File: config.mk
export PLATFORM = asap7
export DESIGN_NAME = md_seq
export DESIGN_NICKNAME = d
export VERILOG_FILES = /design/src/rtl/md_pkg.sv /design/src/rtl/md_step.sv /design/src/rtl/md_seq.sv
export SDC_FILE = /design/constraint.sdc
export NUM_CORES = 1
export LEC_CHECK = 0
export ABC_AREA = 1
export BUFFER_PORTS_ARGS = -buffer_cell BUFx2_ASAP7_75t_R
export CORE_ASPECT_RATIO = 1.1
export CORE_MARGIN = 1
export CORE_UTILIZATION = 40
export CORNER = BC
export CTS_BUF_LIST = BUFx16f_ASAP7_75t_R
export CTS_CLUSTER_SIZE = 10
export DETAILED_ROUTE_END_ITERATION = 8
export PLACE_DENSITY = 0.62
export SLEW_MARGIN = 20
export SYNTH_ARGS = -nofsm -noshare
export SYNTH_HDL_FRONTEND = slang
export SYNTH_SLANG_ARGS = --single-unit
export TNS_END_PERCENT = 20
File: constraint.sdc
# times in ps, capacitances in fF
create_clock -name clk -period 351 [get_ports clk]
set_clock_uncertainty 20 [all_clocks]
set_input_delay 105.3 -clock clk [delete_from_list [all_inputs] [get_ports clk]]
set_output_delay 105.3 -clock clk [all_outputs]
set_load 5 [all_outputs]
File: src/rtl/md_pkg.sv
// rtl/md_pkg.sv - shared encodings, state type and step count for the HI/LO multiply/divide sequencer
package md_pkg;

    typedef enum logic [2:0] {
        FUNC_NONE = 3'd0,
        FUNC_MULT = 3'd1,
        FUNC_DIV  = 3'd2,
        FUNC_MTHI = 3'd3,
        FUNC_MTLO = 3'd4
    } md_func_e;

    typedef enum logic [1:0] {
        IDLE = 2'd0,
        CALC = 2'd1,
        FIX  = 2'd2
    } md_state_e;

    localparam int MD_STEPS = 32;

    function automatic logic [31:0] abs32(input logic [31:0] v, input logic is_signed);
        return (is_signed && v[31]) ? (32'd0 - v) : v;
    endfunction

endpackage

File: src/rtl/md_step.sv
// rtl/md_step.sv - one radix-2 step: shift-add multiply or restoring divide on a 64-bit accumulator
module md_step (
    input  logic        op_div,
    input  logic [63:0] acc,
    input  logic [31:0] opnd,
    output logic [63:0] acc_next
);

    logic [32:0] sum;
    logic [32:0] rem_sh;
    logic [32:0] diff;

    // MULT: acc = {partial, multiplier}; DIV: acc = {remainder, dividend/quotient}
    always_comb begin
        sum      = {1'b0, acc[63:32]} + (acc[0] ? {1'b0, opnd} : 33'd0);
        rem_sh   = {acc[63:32], acc[31]};
        diff     = rem_sh - {1'b0, opnd};
        acc_next = {sum, acc[31:1]};
        if (op_div) begin
            if (diff[32]) begin
                acc_next = {rem_sh[31:0], acc[30:0], 1'b0};
            end else begin
                acc_next = {diff[31:0], acc[30:0], 1'b1};
            end
        end
    end

endmodule

File: src/rtl/md_seq.sv
// rtl/md_seq.sv - iterative MULT/DIV sequencer owning HI/LO; MD_FAST_MUL_EN selects single-cycle MULT
module md_seq
    import md_pkg::*;
(
    input  logic        clk,
    input  logic        rst,
    input  logic        start,
    input  logic [2:0]  func,
    input  logic        is_sign,
    input  logic [31:0] a,
    input  logic [31:0] b,
    input  logic        abort,
    output logic        busy,
    output logic        done,
    output logic [31:0] hi,
    output logic [31:0] lo
);

    md_state_e   state, state_n;
    md_func_e    fcode;
    logic [5:0]  cnt;
    logic [63:0] acc, acc_step;
    logic [31:0] opnd, abs_a, abs_b;
    logic        op_div, neg_q, neg_r, b_zero;

    assign fcode = md_func_e'(func);
    assign abs_a = abs32(a, is_sign);
    assign abs_b = abs32(b, is_sign);
    assign busy  = (state != IDLE);

    md_step u_step (
        .op_div   (op_div),
        .acc      (acc),
        .opnd     (opnd),
        .acc_next (acc_step)
    );

    always_comb begin
        state_n = state;
        if (abort) begin
            state_n = IDLE;
        end else begin
            case (state)
                IDLE: begin
                    if (start && fcode == FUNC_DIV) begin
                        state_n = CALC;
                    end else if (start && fcode == FUNC_MULT) begin
`ifdef MD_FAST_MUL_EN
                        state_n = FIX;
`else
                        state_n = CALC;
`endif
                    end
                end
                CALC:    if (cnt == 6'(MD_STEPS - 1)) state_n = FIX;
                FIX:     state_n = IDLE;
                default: state_n = IDLE;
            endcase
        end
    end

    always_ff @(posedge clk) begin
        if (rst) begin
            state  <= IDLE;
            cnt    <= '0;
            acc    <= '0;
            opnd   <= '0;
            op_div <= 1'b0;
            neg_q  <= 1'b0;
            neg_r  <= 1'b0;
            b_zero <= 1'b0;
            done   <= 1'b0;
            hi     <= '0;
            lo     <= '0;
        end else begin
            state <= state_n;
            done  <= 1'b0;
            if (!abort) begin
                case (state)
                    IDLE: begin
                        if (start) begin
                            case (fcode)
                                FUNC_MTHI: hi <= a;
                                FUNC_MTLO: lo <= a;
                                FUNC_MULT, FUNC_DIV: begin
                                    cnt    <= '0;
                                    op_div <= (fcode == FUNC_DIV);
                                    neg_q  <= is_sign & (a[31] ^ b[31]);
                                    neg_r  <= is_sign & a[31];
                                    b_zero <= (b == 32'd0);
                                    if (fcode == FUNC_DIV) begin
                                        acc  <= {32'd0, abs_a};
                                        opnd <= abs_b;
                                    end else begin
`ifdef MD_FAST_MUL_EN
                                        acc  <= {32'd0, abs_a} * {32'd0, abs_b};
`else
                                        acc  <= {32'd0, abs_b};
`endif
                                        opnd <= abs_a;
                                    end
                                end
                                default: ;
                            endcase
                        end
                    end
                    CALC: begin
                        acc <= acc_step;
                        cnt <= cnt + 6'd1;
                    end
                    FIX: begin
                        done <= 1'b1;
                        if (op_div) begin
                            // remainder takes the dividend's sign; divide-by-zero forces an all-ones quotient
                            lo <= b_zero ? 32'hFFFF_FFFF : (neg_q ? 32'd0 - acc[31:0] : acc[31:0]);
                            hi <= neg_r ? 32'd0 - acc[63:32] : acc[63:32];
                        end else begin
                            {hi, lo} <= neg_q ? 64'd0 - acc : acc;
                        end
                    end
                    default: ;
                endcase
            end
        end
    end

endmodule

Word level (Yosys, flattened, before mapping)
Index checks and enable logic that the tools add are counted.
- ROM bits: 0
- bits in registers: 173
- memory bits (writable): 0
- latch bits: 0
- memories: 0
- output and inout port bits: 66
- shifts and indexed selects: 0
- equal/unequal tests: 13
- $add $sub $neg: 8
- reduce and logical (&&, ||, !) cells: 16
- multipliers: 0
- $lt $le $gt $ge: 0
- div/mod/pow operators: 0
- bitwise operators: 4
- mux-type cells: 30
- operators by type and width (kind ; number):
    2-to-1 mux 32 bit ; 14
    2-to-1 mux 64 bit ; 5
    one-hot mux 32 bit (2 select lines) ; 2
    one-hot mux 64 bit (2 select lines) ; 1
    subtractor 1 x 32 -> 32 bit (first input constant) ; 4
    subtractor 1 x 64 -> 64 bit (first input constant) ; 1
    adder 32 x 33 -> 33 bit ; 1
    subtractor 33 x 32 -> 33 bit ; 1
    zero test 32 bit ; 1
    AND reduction 4 bit ; 4
    2-to-1 mux 6 bit ; 2
    one-hot mux 6 bit (2 select lines) ; 1
    adder 6 x 1 -> 6 bit (second input constant) ; 1
    == test 3 x 2 -> 1 bit (second input constant) ; 2
    == test 6 x 5 -> 1 bit (second input constant) ; 1
    2-to-1 mux 2 bit ; 3
    inequality test 2 bit (second input constant) ; 3
    nonzero test 2 bit ; 3
    logical AND 1 bit ; 4
    inequality test 2 x 1 -> 1 bit (second input constant) ; 2
    one-hot mux 2 bit (2 select lines) ; 1
    OR reduction 2 bit ; 2
    == test 3 x 1 -> 1 bit (second input constant) ; 1
    == test 3 bit (second input constant) ; 1
    other kinds (9) ; 10

Longest topological paths before layout
Gate-level depths: netlist of the first run.
- depth after elaboration: 6
- gate-level depth with buffers: 17

Modules after synthesis
Synthesis of the first run repeated with hierarchy kept, for this count alone.
- cell total of the unflattened synthesis: 3056
- area, all modules: 325.353 sq um
- by module, submodules not included (module ; cells an instance ; seq. area each (sq um) ; area an instance (sq um) ; instances):
    md_seq ; 1880 ; 50.447 ; 210.069 ; 1
    md_step ; 1176 ; 0.000 ; 115.284 ; 1

Worst setup path before layout of the first run
No wires, ideal clock.
- path type: input -> register
- from: input a[1]
- to: register acc[30]
- arrival: 300.6 ps
- required time: 315.6 ps
- stages: 12
- setup slack: 15.0 ps
- cells stage by stage: INVx1 > NAND2x1 > NOR2x1 > NAND3x1 > NOR2x2 > NAND3x1 > OAI21x1 > NAND2x1 > XOR2x2 > AOI21x1 > OAI21x1 > AOI21x1
- cells in the longest elaborated chain, start to end: 6
- ends and longest elaborated chain (element ; RTL line ; RTL):
    start: declaration ; md_seq.sv:10 ; input logic [31:0] a,
    subtractor 1 x 32 -> 32 bit ; md_pkg.sv:21 ; return (is_signed && v[31]) ? (32'd0 - v) : v;
    2-to-1 mux 32 bit ; md_pkg.sv:21 ;
    2-to-1 mux 32 bit ; md_seq.sv:91 ; if (fcode == FUNC_DIV) begin
    2-to-1 mux 64 bit ; md_seq.sv:82 ; case (fcode)
    2-to-1 mux 64 bit ; md_seq.sv:81 ; if (start) begin
    one-hot mux 64 bit (2 select lines) ; md_seq.sv:79 ; case (state)
    end signal: assignment ; md_seq.sv:92 ; acc <= {32'd0, abs_a};
    end signal: assignment ; md_seq.sv:98 ; acc <= {32'd0, abs_b};
    end signal: assignment ; md_seq.sv:108 ; acc <= acc_step;
    end: declaration ; md_seq.sv:22 ; logic [63:0] acc, acc_step;
No other way between the ends. The select of a mux whose other input is x is not followed.
A chain may end at the register's enable or synchronous reset.

Final worst setup path of the first run
- from: register acc[54]
- to: register acc[36]
- cells in the longest elaborated chain, start to end: 4
- ends and longest elaborated chain (element ; RTL line ; RTL):
    subtractor 33 x 32 -> 33 bit ; md_step.sv:17 ; diff = rem_sh - {1'b0, opnd};
    2-to-1 mux 64 bit ; md_step.sv:20 ; if (diff[32]) begin
    2-to-1 mux 64 bit ; md_step.sv:19 ; if (op_div) begin
    one-hot mux 64 bit (2 select lines) ; md_seq.sv:79 ;
No other way between the ends.

==> results of run 1 <==
-- logic make-up after synthesis --
| group | count (synthesis) | synth area share |
|---|---|---|
| AND/OR/NAND/NOR | 977 | 0.285 |
| buffers and inverters | 542 | 0.0973 |
| XOR/XNOR | 169 | 0.0859 |
| flip-flops | 173 | 0.160 |
| AO/OA/AOI/OAI | 1079 | 0.371 |
| adder cells (fa/ha/maj) | 2 | 0.00129 |
-- layout by cell type (no fill, tap or decap), drive strengths merged, types with 3 or more instances in the layout --
cell,synthesis,layout
AND2,130,130
AND3,87,87
AND4,23,23
AO21,313,313
AO22,20,20
AO32,6,6
AOI21,274,274
AOI211,8,8
AOI221,23,23
BUF,173,325
CKINVDC,0,6
DFFHQN,173,173
INV,369,377
NAND2,354,354
NAND3,24,24
NOR2,320,320
NOR3,10,10
OA21,190,190
OA211,8,8
OA22,3,3
OAI21,225,225
OAI22,5,5
OR2,11,11
OR3,11,11
OR4,3,3
OR5,4,4
XNOR2,27,27
XOR2,142,142
-- critical path, stage by stage, from the launching register on --
cell and delay [ps]:
DFFHQNx1 60, XOR2x2 41, NOR2x2 16, NAND2x2 17, NOR2x2 13, NAND2x2 13
INVx2 6, OAI21x1 12, NAND2x2 12, XOR2x2 38, BUFx6f 21, AND3x1 20
OAI21x1 9, NAND2x1 9
-- flip-flops by register name, summed over array words and instances, names as in the netlist --
signal	cells
acc	64
hi	32
lo	32
opnd	32
cnt	6
state	2
b_zero	1
done	1
neg_q	1
neg_r	1
op_div	1
-- layer usage --
layer,track usage,share of wire,up-vias
M1,-,-,9978
M3,0.269,0.50,1693
M5,0.0274,0.030,9
M4,0.0289,0.099,223
M2,0.298,0.37,14800
M7,0.00214,0.00080,-
M6,0.000960,0.00090,6
-- worst paths after layout --
path | startpoint | end | slack [ps] | cells past startpoint
max | acc[54] | acc[36] | 11 | 13
min | cnt[1] | cnt[1] | 22 | 1
max reg2reg | acc[54] | acc[36] | 11 | 13
min reg2reg | cnt[1] | cnt[1] | 22 | 1
-- layout make-up --
cell class / instances / area, sq um
inverter: 369 / 16.5
timing repair buffer: 307 / 26.0
tap: 271 / 7.90
sequential: 173 / 50.5
clock inverter: 14 / 2.77
clock buffer: 18 / 5.77
fill: 4274 / 436
multi-input combinational: 2227 / 235
-- synthesized netlist by cell type (all sizes together) --
| cell type | count | share of area |
|---|---|---|
| XNOR2 | 27 | 0.014 |
| NAND2 | 354 | 0.10 |
| OR4 | 3 | 0.00097 |
| OA31 | 1 | 0.00069 |
| NOR3 | 10 | 0.0051 |
| AOI21 | 274 | 0.10 |
| AOI211 | 8 | 0.0044 |
| AO21 | 313 | 0.087 |
| OR5 | 4 | 0.0015 |
| XOR2 | 142 | 0.072 |
| AND3 | 87 | 0.024 |
| OR3 | 11 | 0.0030 |
| AND4 | 23 | 0.0074 |
| OAI22 | 5 | 0.0023 |
| DFFHQN | 173 | 0.16 |
| NOR2 | 320 | 0.091 |
| AND2 | 130 | 0.036 |
| AO221 | 1 | 0.00046 |
| NAND3 | 24 | 0.012 |
| AO22 | 20 | 0.0083 |
| OA21 | 190 | 0.061 |
| AOI221 | 23 | 0.015 |
| OAI21 | 225 | 0.083 |
| AO32 | 6 | 0.0022 |
| AOI22 | 2 | 0.00092 |
| BUF | 173 | 0.045 |
| INV | 369 | 0.052 |
| FA | 2 | 0.0013 |
| OA22 | 3 | 0.0014 |
| OR2 | 11 | 0.0030 |
| OA211 | 8 | 0.0030 |
-- where the power goes --
| part | internal [W] | switching (W) | total, W |
|---|---|---|---|
| clock network | 0.000507 | 0.000398 | 0.000905 |
| registers | 0.000777 | 0.0000297 | 0.000807 |
| logic | 0.000376 | 0.000535 | 0.000911 |
| total | 0.00166 | 0.000962 | 0.00262 |
-- through the flow --
step	power [W]	area (sq um)	std cells
2_1_floorplan	0.00157	316	2942
3_3_place_gp	0.00173	335	3347
3_5_place_dp	0.00173	335	3347
4_1_cts	0.00261	344	3379
5_1_grt	0.00268	344	3379
6_report	0.00262	344	3379
==> results.yml, run 1 <==
sta:
  hold_ws_ps: 21.5
  hold_violations: 0
  slew_viol_final: 0
  maxSlewHeadroom: 0.554
  rsz0062_at_grt: "false"
  finalSetupTns_ps: 0
  tightest_slew_ps: 143
  period_share: 0.969
  fmax_mhz: 2940
  fin_ws_ps: 10.8
  fin_crit_ps: 340
  setup-violations-final: 0
power_and_ir_drop:
  power.leakage_nw: 249
  pwr_density_cell_nw_per_um2: 7630
  ir_worst_vdd_v: 0.00486
synthesis:
  yosysWarnings: 1
  yosysSeqAreaShare: 0.160
  synthCells: 2942
  synth_seq_cells: 173
  syn_area_per_cell_sq_um: 0.107
  yosysUniqueCellTypes: 41
  synth_nets: 3016
  synth_area_sq_um: 316
route:
  wl_m2_mm: 3.69
  drc: 0
  ant_nets: 0
  m4_length_um: 983
  routed_wl_mm: 9.96
  wl_m3_mm: 4.97
  drt-wirelength-per-cell_um: 2.95
  drt_first_pass_iters: 4
  num_vias: 26700
  drt_iter0_drc: 530
  avgViaCountPerCell: 7.91
die:
  io-pin-count: 138
  chipWidth_um: 28.8
  fp.dieH_um: 31.5
  num_rows: 108
  initial_core_util: 0.405
  die_area_sq_um: 906
  core_sq_um: 779
worst_setup_path:
  cp_max_fo: 9
  critPathLaunchType: "register"
  critPathKind: "register to register"
  worst_setup_path_end_kind: "register"
  arrival_ps: 358
  worstPathRequired_ps: 369
cts:
  clockRootBuffer: "BUFx16f"
  cts_sinks: 173
  numCtsBuffers: 17
  cts_setup_buffers: 0
  worstSkewPairLatency_ps: 64
  htreeDepth: 4
  cts_resized: 0
  cts_buffer_depth: 2
  ctsHoldBuffers: 0
  tritoncts: "done"
  cts.clk_slew.worst_paths_ps: 12
placement:
  port_buffers: 137
  dp_slack_ps: 5.32
  dpl.hpwl_mm: 8.25
  gp_congestion: 0.672
grt:
  overflow: 0
  grt_max_degree: 77
  grt_pass1_wl_mm: 14.1
  grt.total_usage: 0.129
  first_global_vias: 22700
status:
  status: "finished, final reports clean"
finish:
  num-nets-final: 3169
  fin_util: 0.441
  insertedDiodeCount: 0
  layout-drive-gt1-share: 0.288
  area_growth_pct: 8.93
worst_hold_path:
  min_path_type: "register to register"
job:
  cap_violations: 0
Power figures use the tool's default switching activity.
==> run 2, diff against run 1 <==
--- a/config.mk
+++ b/config.mk
@@ -8,13 +8,13 @@
 export ABC_AREA = 1
 export BUFFER_PORTS_ARGS = -buffer_cell BUFx2_ASAP7_75t_R
 export CORE_ASPECT_RATIO = 1.1
-export CORE_MARGIN = 1
+export CORE_MARGIN = 1.2
 export CORE_UTILIZATION = 40
 export CORNER = BC
 export CTS_BUF_LIST = BUFx16f_ASAP7_75t_R
 export CTS_CLUSTER_SIZE = 10
 export DETAILED_ROUTE_END_ITERATION = 8
-export PLACE_DENSITY = 0.62
+export GPL_TIMING_DRIVEN = 0
 export SLEW_MARGIN = 20
 export SYNTH_ARGS = -nofsm -noshare
 export SYNTH_HDL_FRONTEND = slang
==> run 2 against run 1 <==
  * Critical path depth rose by 3
  * Sequential share of layout area increased by 0.060 points
  * Die area is 2.7% higher
  * Register-to-register slack worse by 4 ps
  * Hold slack lost 0.47 ps
  * Sequential cell count stayed put
  * First-iteration DRC count is 28% lower
  * Clock power down 3.2%
  * Global-route usage grew 0.49 points
  * Non-clock buffer count up 8
  * Combinational power up 2.3%
  * Setup slack worse by 4.3 ps
==> results.yml, run 2 (synthesized netlist as in run 1, its figures left out) <==
cts:
  worstSkewPairLatency_ps: 54
  cts_buffer_depth: 2
  cts.clk_slew.worst_paths_ps: 12
  cts_sinks: 173
  htreeDepth: 4
  numCtsBuffers: 17
  tritoncts: "done"
  clockRootBuffer: "BUFx16f"
finish:
  layout_common_cells: "INVx1, NAND2x1, AO21x1, NOR2x1, AOI21x1"
  final_cells: 3387
  n_fill_cell: 4134
  insertedDiodeCount: 0
  top_register: "acc"
  num-nets-final: 3177
  largest_reg_flops: 64
  layout-drive-gt1-share: 0.291
  fin_util: 0.439
  area_growth_pct: 8.43
worst_setup_path:
  cp_max_fo: 10
  critical_path_buf_inv_count: 4
  critPathKind: "register to register"
  worst_setup_path_end_kind: "register"
  cpPeakStageDelay_ps: 37
  arrival_ps: 362
  crit_slowest_cell: "DFFHQNx1"
  cp_cell_sequence: "BUFx6f -> INVx3 -> NOR2x2 -> FAx1 -> OAI21x1 -> AOI21x1 -> NAND2x1 -> AOI21x1 -> OAI21x1 -> NAND2x2 -> XOR2x2 -> BUFx6f -> BUFx12f -> NAND2x1 -> AOI21x1 -> OAI21x1"
  critPathLaunchType: "register"
  critPathTopFamily: "compound AO/OA/AOI/OAI gates"
  worstPathRequired_ps: 368
route:
  drt-wirelength-per-cell_um: 3.15
  avgViaCountPerCell: 8.15
  ant_nets: 0
  routed_wl_mm: 10.7
  drt_first_pass_iters: 4
  drc: 0
  drt_iter0_drc: 382
  num_vias: 27600
grt:
  grt.total_usage: 0.134
  grt_pass1_wl_mm: 14.9
  overflow: 0
  first_global_vias: 23700
  grt_max_degree: 17
sta:
  finalSetupTns_ps: 0
  slew_viol_final: 0
  fmax_mhz: 2900
  fin_ws_ps: 6.53
  rsz0062_at_grt: "false"
  maxSlewHeadroom: 0.719
  setup-violations-final: 0
  hold_violations: 0
  period_share: 0.981
  fin_crit_ps: 344
  tightest_slew_ps: 89.8
power_and_ir_drop:
  switching_power_w: 0.000963
  p_int_w: 0.00165
  comb_power_share: 0.357
  p_sw_frac: 0.369
  ir_worst_vdd_v: 0.00548
  power.leakage_nw: 246
  pwr-share-seq: 0.307
  pwr_density_cell_nw_per_um2: 7630
  clkPwrFrac: 0.336
die:
  die_area_sq_um: 930
  num_rows: 108
  core_sq_um: 779
  chipWidth_um: 29.2
  initial_core_util: 0.405
  fp.dieH_um: 31.9
  io-pin-count: 138
placement:
  port_buffers: 136
  dp.cells: 3349
  gp_congestion: 0.659
  dp_slack_ps: -35.8
  dpl.hpwl_mm: 9.01
status:
  status: "finished, final reports clean"
worst_hold_path:
  min_path_type: "register to register"
job:
  cap_violations: 0
==> run 2: worst paths after layout <==
check / slack [ps] / start / endpoint / cells after the start
min reg2reg: 21 / cnt[1] / cnt[1] / 1
max reg2reg: 7 / acc[31] / acc[51] / 16
max: 7 / acc[31] / acc[51] / 16
min: 21 / cnt[1] / cnt[1] / 1
==> run 2: per-layer routing <==
layer  wire length, um  vias up  track usage
M1                   -     9993            -
M2                3860    15300        0.298
M3                5260     2041        0.280
M4                1140      271       0.0335
M5                 403       10       0.0367
M6                   3        2     0.000132
M7                   9        -      0.00103
==> run 2: area by class of cell <==
cell class              count  area (sq um)  share of cell area
well taps                 271          7.90              0.0231
clock buffers              18          5.77              0.0169
flip-flops and latches    173          50.4               0.147
repair buffers            143          10.5              0.0308
plain buffers             172          14.3              0.0418
multi-input cells        2227           235               0.686
clock inverters            14          2.16             0.00630
inverters                 369          16.5              0.0483
==> run 2: through the flow <==
stage | cell area [sq um] | hold WS (ps) | total power (W)
finish | 342 | 21.1 | 0.00261
global route | 342 | 23.7 | 0.00266
CTS | 342 | 21.1 | 0.00260
detailed placement | 333 | 20.4 | 0.00174
global placement | 333 | 20.7 | 0.00174
floorplan | 316 | 19.1 | 0.00157
==> run 2: power by group through the flow <==
stage	sequential (W)	clock, W	combinational [W]
after floorplan	0.000818	0	0.000756
after global placement	0.000824	0	0.000913
after detailed placement	0.000824	0	0.000918
after CTS	0.000802	0.000882	0.000921
after global routing	0.000802	0.000907	0.000955
final	0.000802	0.000876	0.000932
==> run 2: timing repair <==
item / 4_1_cts / 5_1_grt
gates resized for setup: 3 / 10
pin swaps: 4 / 7
setup buffers: 4 / 3
hold buffers: 0 / 0
setup endpoints to repair: 29 / 18
endpoints found under the hold margin: 0 / 0
==> run 3, diff against run 2 <==
--- a/config.mk
+++ b/config.mk
@@ -6,6 +6,7 @@
 export NUM_CORES = 1
 export LEC_CHECK = 0
 export ABC_AREA = 1
+export ABC_CLOCK_PERIOD_IN_PS = 351
 export BUFFER_PORTS_ARGS = -buffer_cell BUFx2_ASAP7_75t_R
 export CORE_ASPECT_RATIO = 1.1
 export CORE_MARGIN = 1.2
@@ -14,7 +15,6 @@
 export CTS_BUF_LIST = BUFx16f_ASAP7_75t_R
 export CTS_CLUSTER_SIZE = 10
 export DETAILED_ROUTE_END_ITERATION = 8
-export GPL_TIMING_DRIVEN = 0
 export SLEW_MARGIN = 20
 export SYNTH_ARGS = -nofsm -noshare
 export SYNTH_HDL_FRONTEND = slang
==> run 3 against run 2 <==
  * Sequential power increased by 0.7%
  * Highest routed layer unchanged
  * Final cell count decreased by 0.53%
  * Clock power is 4.8% higher
  * Critical endpoint is now acc[58]
  * Global-route usage is 0.60 points lower
==> results.yml, run 3 (synthesized netlist as in run 1, its figures left out) <==
status:
  status: "finished, final reports clean"
route:
  drt_first_pass_iters: 5
  wl_m3_mm: 5.08
  m4_length_mm: 1.11
  routed_wl_mm: 10.2
  wl_m2_mm: 3.59
  drt_iter0_drc: 515
  avgViaCountPerCell: 7.94
  num_vias: 26800
  drt-wirelength-per-cell_um: 3.01
  drc: 0
  ant_nets: 0
grt:
  first_global_vias: 23600
  grt_pass1_wl_mm: 14.5
  grt_max_degree: 77
  grt.total_usage: 0.128
  overflow: 0
worst_setup_path:
  crit_slowest_cell: "DFFHQNx2"
  worstPathRequired_ps: 371
  critPathLaunchType: "register"
  worst_setup_path_end_kind: "register"
  critical_path_buf_inv_count: 5
  cp_cell_sequence: "BUFx6f -> BUFx6f -> OR3x1 -> NAND2x2 -> INVx1 -> NAND2x1 -> NOR2x1 -> NAND2x1 -> BUFx3 -> INVx1 -> AOI21x1 -> NAND3x1 -> AOI21x1 -> AOI21x1 -> OAI21x1"
  critPathTopFamily: "simple AND/OR/NAND/NOR gates"
  arrival_ps: 363
  cpPeakStageDelay_ps: 52
  cp_max_fo: 25
  worst_path_most_repeated_cell: "AOI21x1"
  critPathKind: "register to register"
finish:
  layout_commonest_cell: "INVx1"
  n_fill_cell: 4171
  top_register: "acc"
  insertedDiodeCount: 0
  largest_reg_flops: 64
  area_growth_pct: 8.75
  layout-drive-gt1-share: 0.286
  multi_input_area_sq_um: 235
  ff_latch_area_sq_um: 50.5
  layout_common_cells: "INVx1, NAND2x1, AO21x1, NOR2x1, AOI21x1"
  num-nets-final: 3159
sta:
  hold_violations: 0
  fin_crit_ps: 343
  slew_viol_final: 0
  rsz0062_at_grt: "false"
  finalSetupTns_ps: 0
  period_share: 0.976
  fmax_mhz: 2920
  hold_ws_ps: 21.7
  maxSlewHeadroom: 0.467
  tightest_slew_ps: 170
  setup-violations-final: 0
  fin_ws_ps: 8.44
power_and_ir_drop:
  ir_worst_vdd_v: 0.00459
  pwr_density_cell_nw_per_um2: 7670
  power.leakage_nw: 249
  report.power.total_w: 0.00263
cts:
  cts_setup_buffers: 0
  ctsHoldBuffers: 0
  numCtsBuffers: 17
  cts.clk_slew.worst_paths_ps: 14
  cts_buffer_depth: 2
  cts_sinks: 173
  tritoncts: "done"
  clockRootBuffer: "BUFx16f"
  cts_resized: 0
  worstSkewPairLatency_ps: 54
  htreeDepth: 4
worst_hold_path:
  min_path_type: "register to register"
job:
  cap_violations: 0
die:
  core_sq_um: 779
  fp.dieH_um: 31.9
  initial_core_util: 0.405
  die_area_sq_um: 930
  io-pin-count: 138
  num_rows: 108
  chipWidth_um: 29.2
placement:
  port_buffers: 137
  dp_slack_ps: 0.413
  gp_congestion: 0.662
  dpl.hpwl_mm: 8.46
-- run 3: layout make-up --
type                            instances  area share
Clock inverter                         14     0.00824
Multi-Input combinational cell       2227       0.683
Inverter                              369      0.0480
Sequential cell                       173       0.147
Clock buffer                           18      0.0168
Tap cell                              271      0.0230
Timing Repair Buffer                  297      0.0738
-- run 3: through the flow --
stage               instances  cell area, sq um   util
CTS                      3369               343  0.440
global route             3369               343  0.440
global placement         3337               335  0.429
detailed placement       3337               335  0.429
floorplan                2942               316      -
finish                   3369               343  0.440
-- run 3: per-layer routing --
metal  part of all wire  global-route usage
M2                 0.35               0.282
M3                 0.50               0.272
M4                 0.11              0.0325
M5                0.035              0.0308
M6              0.00039                   0
M7              0.00089             0.00103
-- run 3: path summary, 6_finish.rpt --
check | cells past startpoint | slack, ps | from | to
worst max-delay path | 15 | 8 | acc[0] | acc[58]
worst min-delay path | 1 | 22 | lo[1] | lo[1]
worst max register to register | 15 | 8 | acc[0] | acc[58]
worst min register to register | 1 | 22 | lo[1] | lo[1]
-- run 3: report_power, final --
group / total [W] / leakage, nW / internal (W) / switching, W
Combinational: 0.000908 / 213 / 0.000372 / 0.000535
Sequential: 0.000808 / 28.5 / 0.000777 / 0.0000305
Clock: 0.000918 / 7.29 / 0.000507 / 0.000411
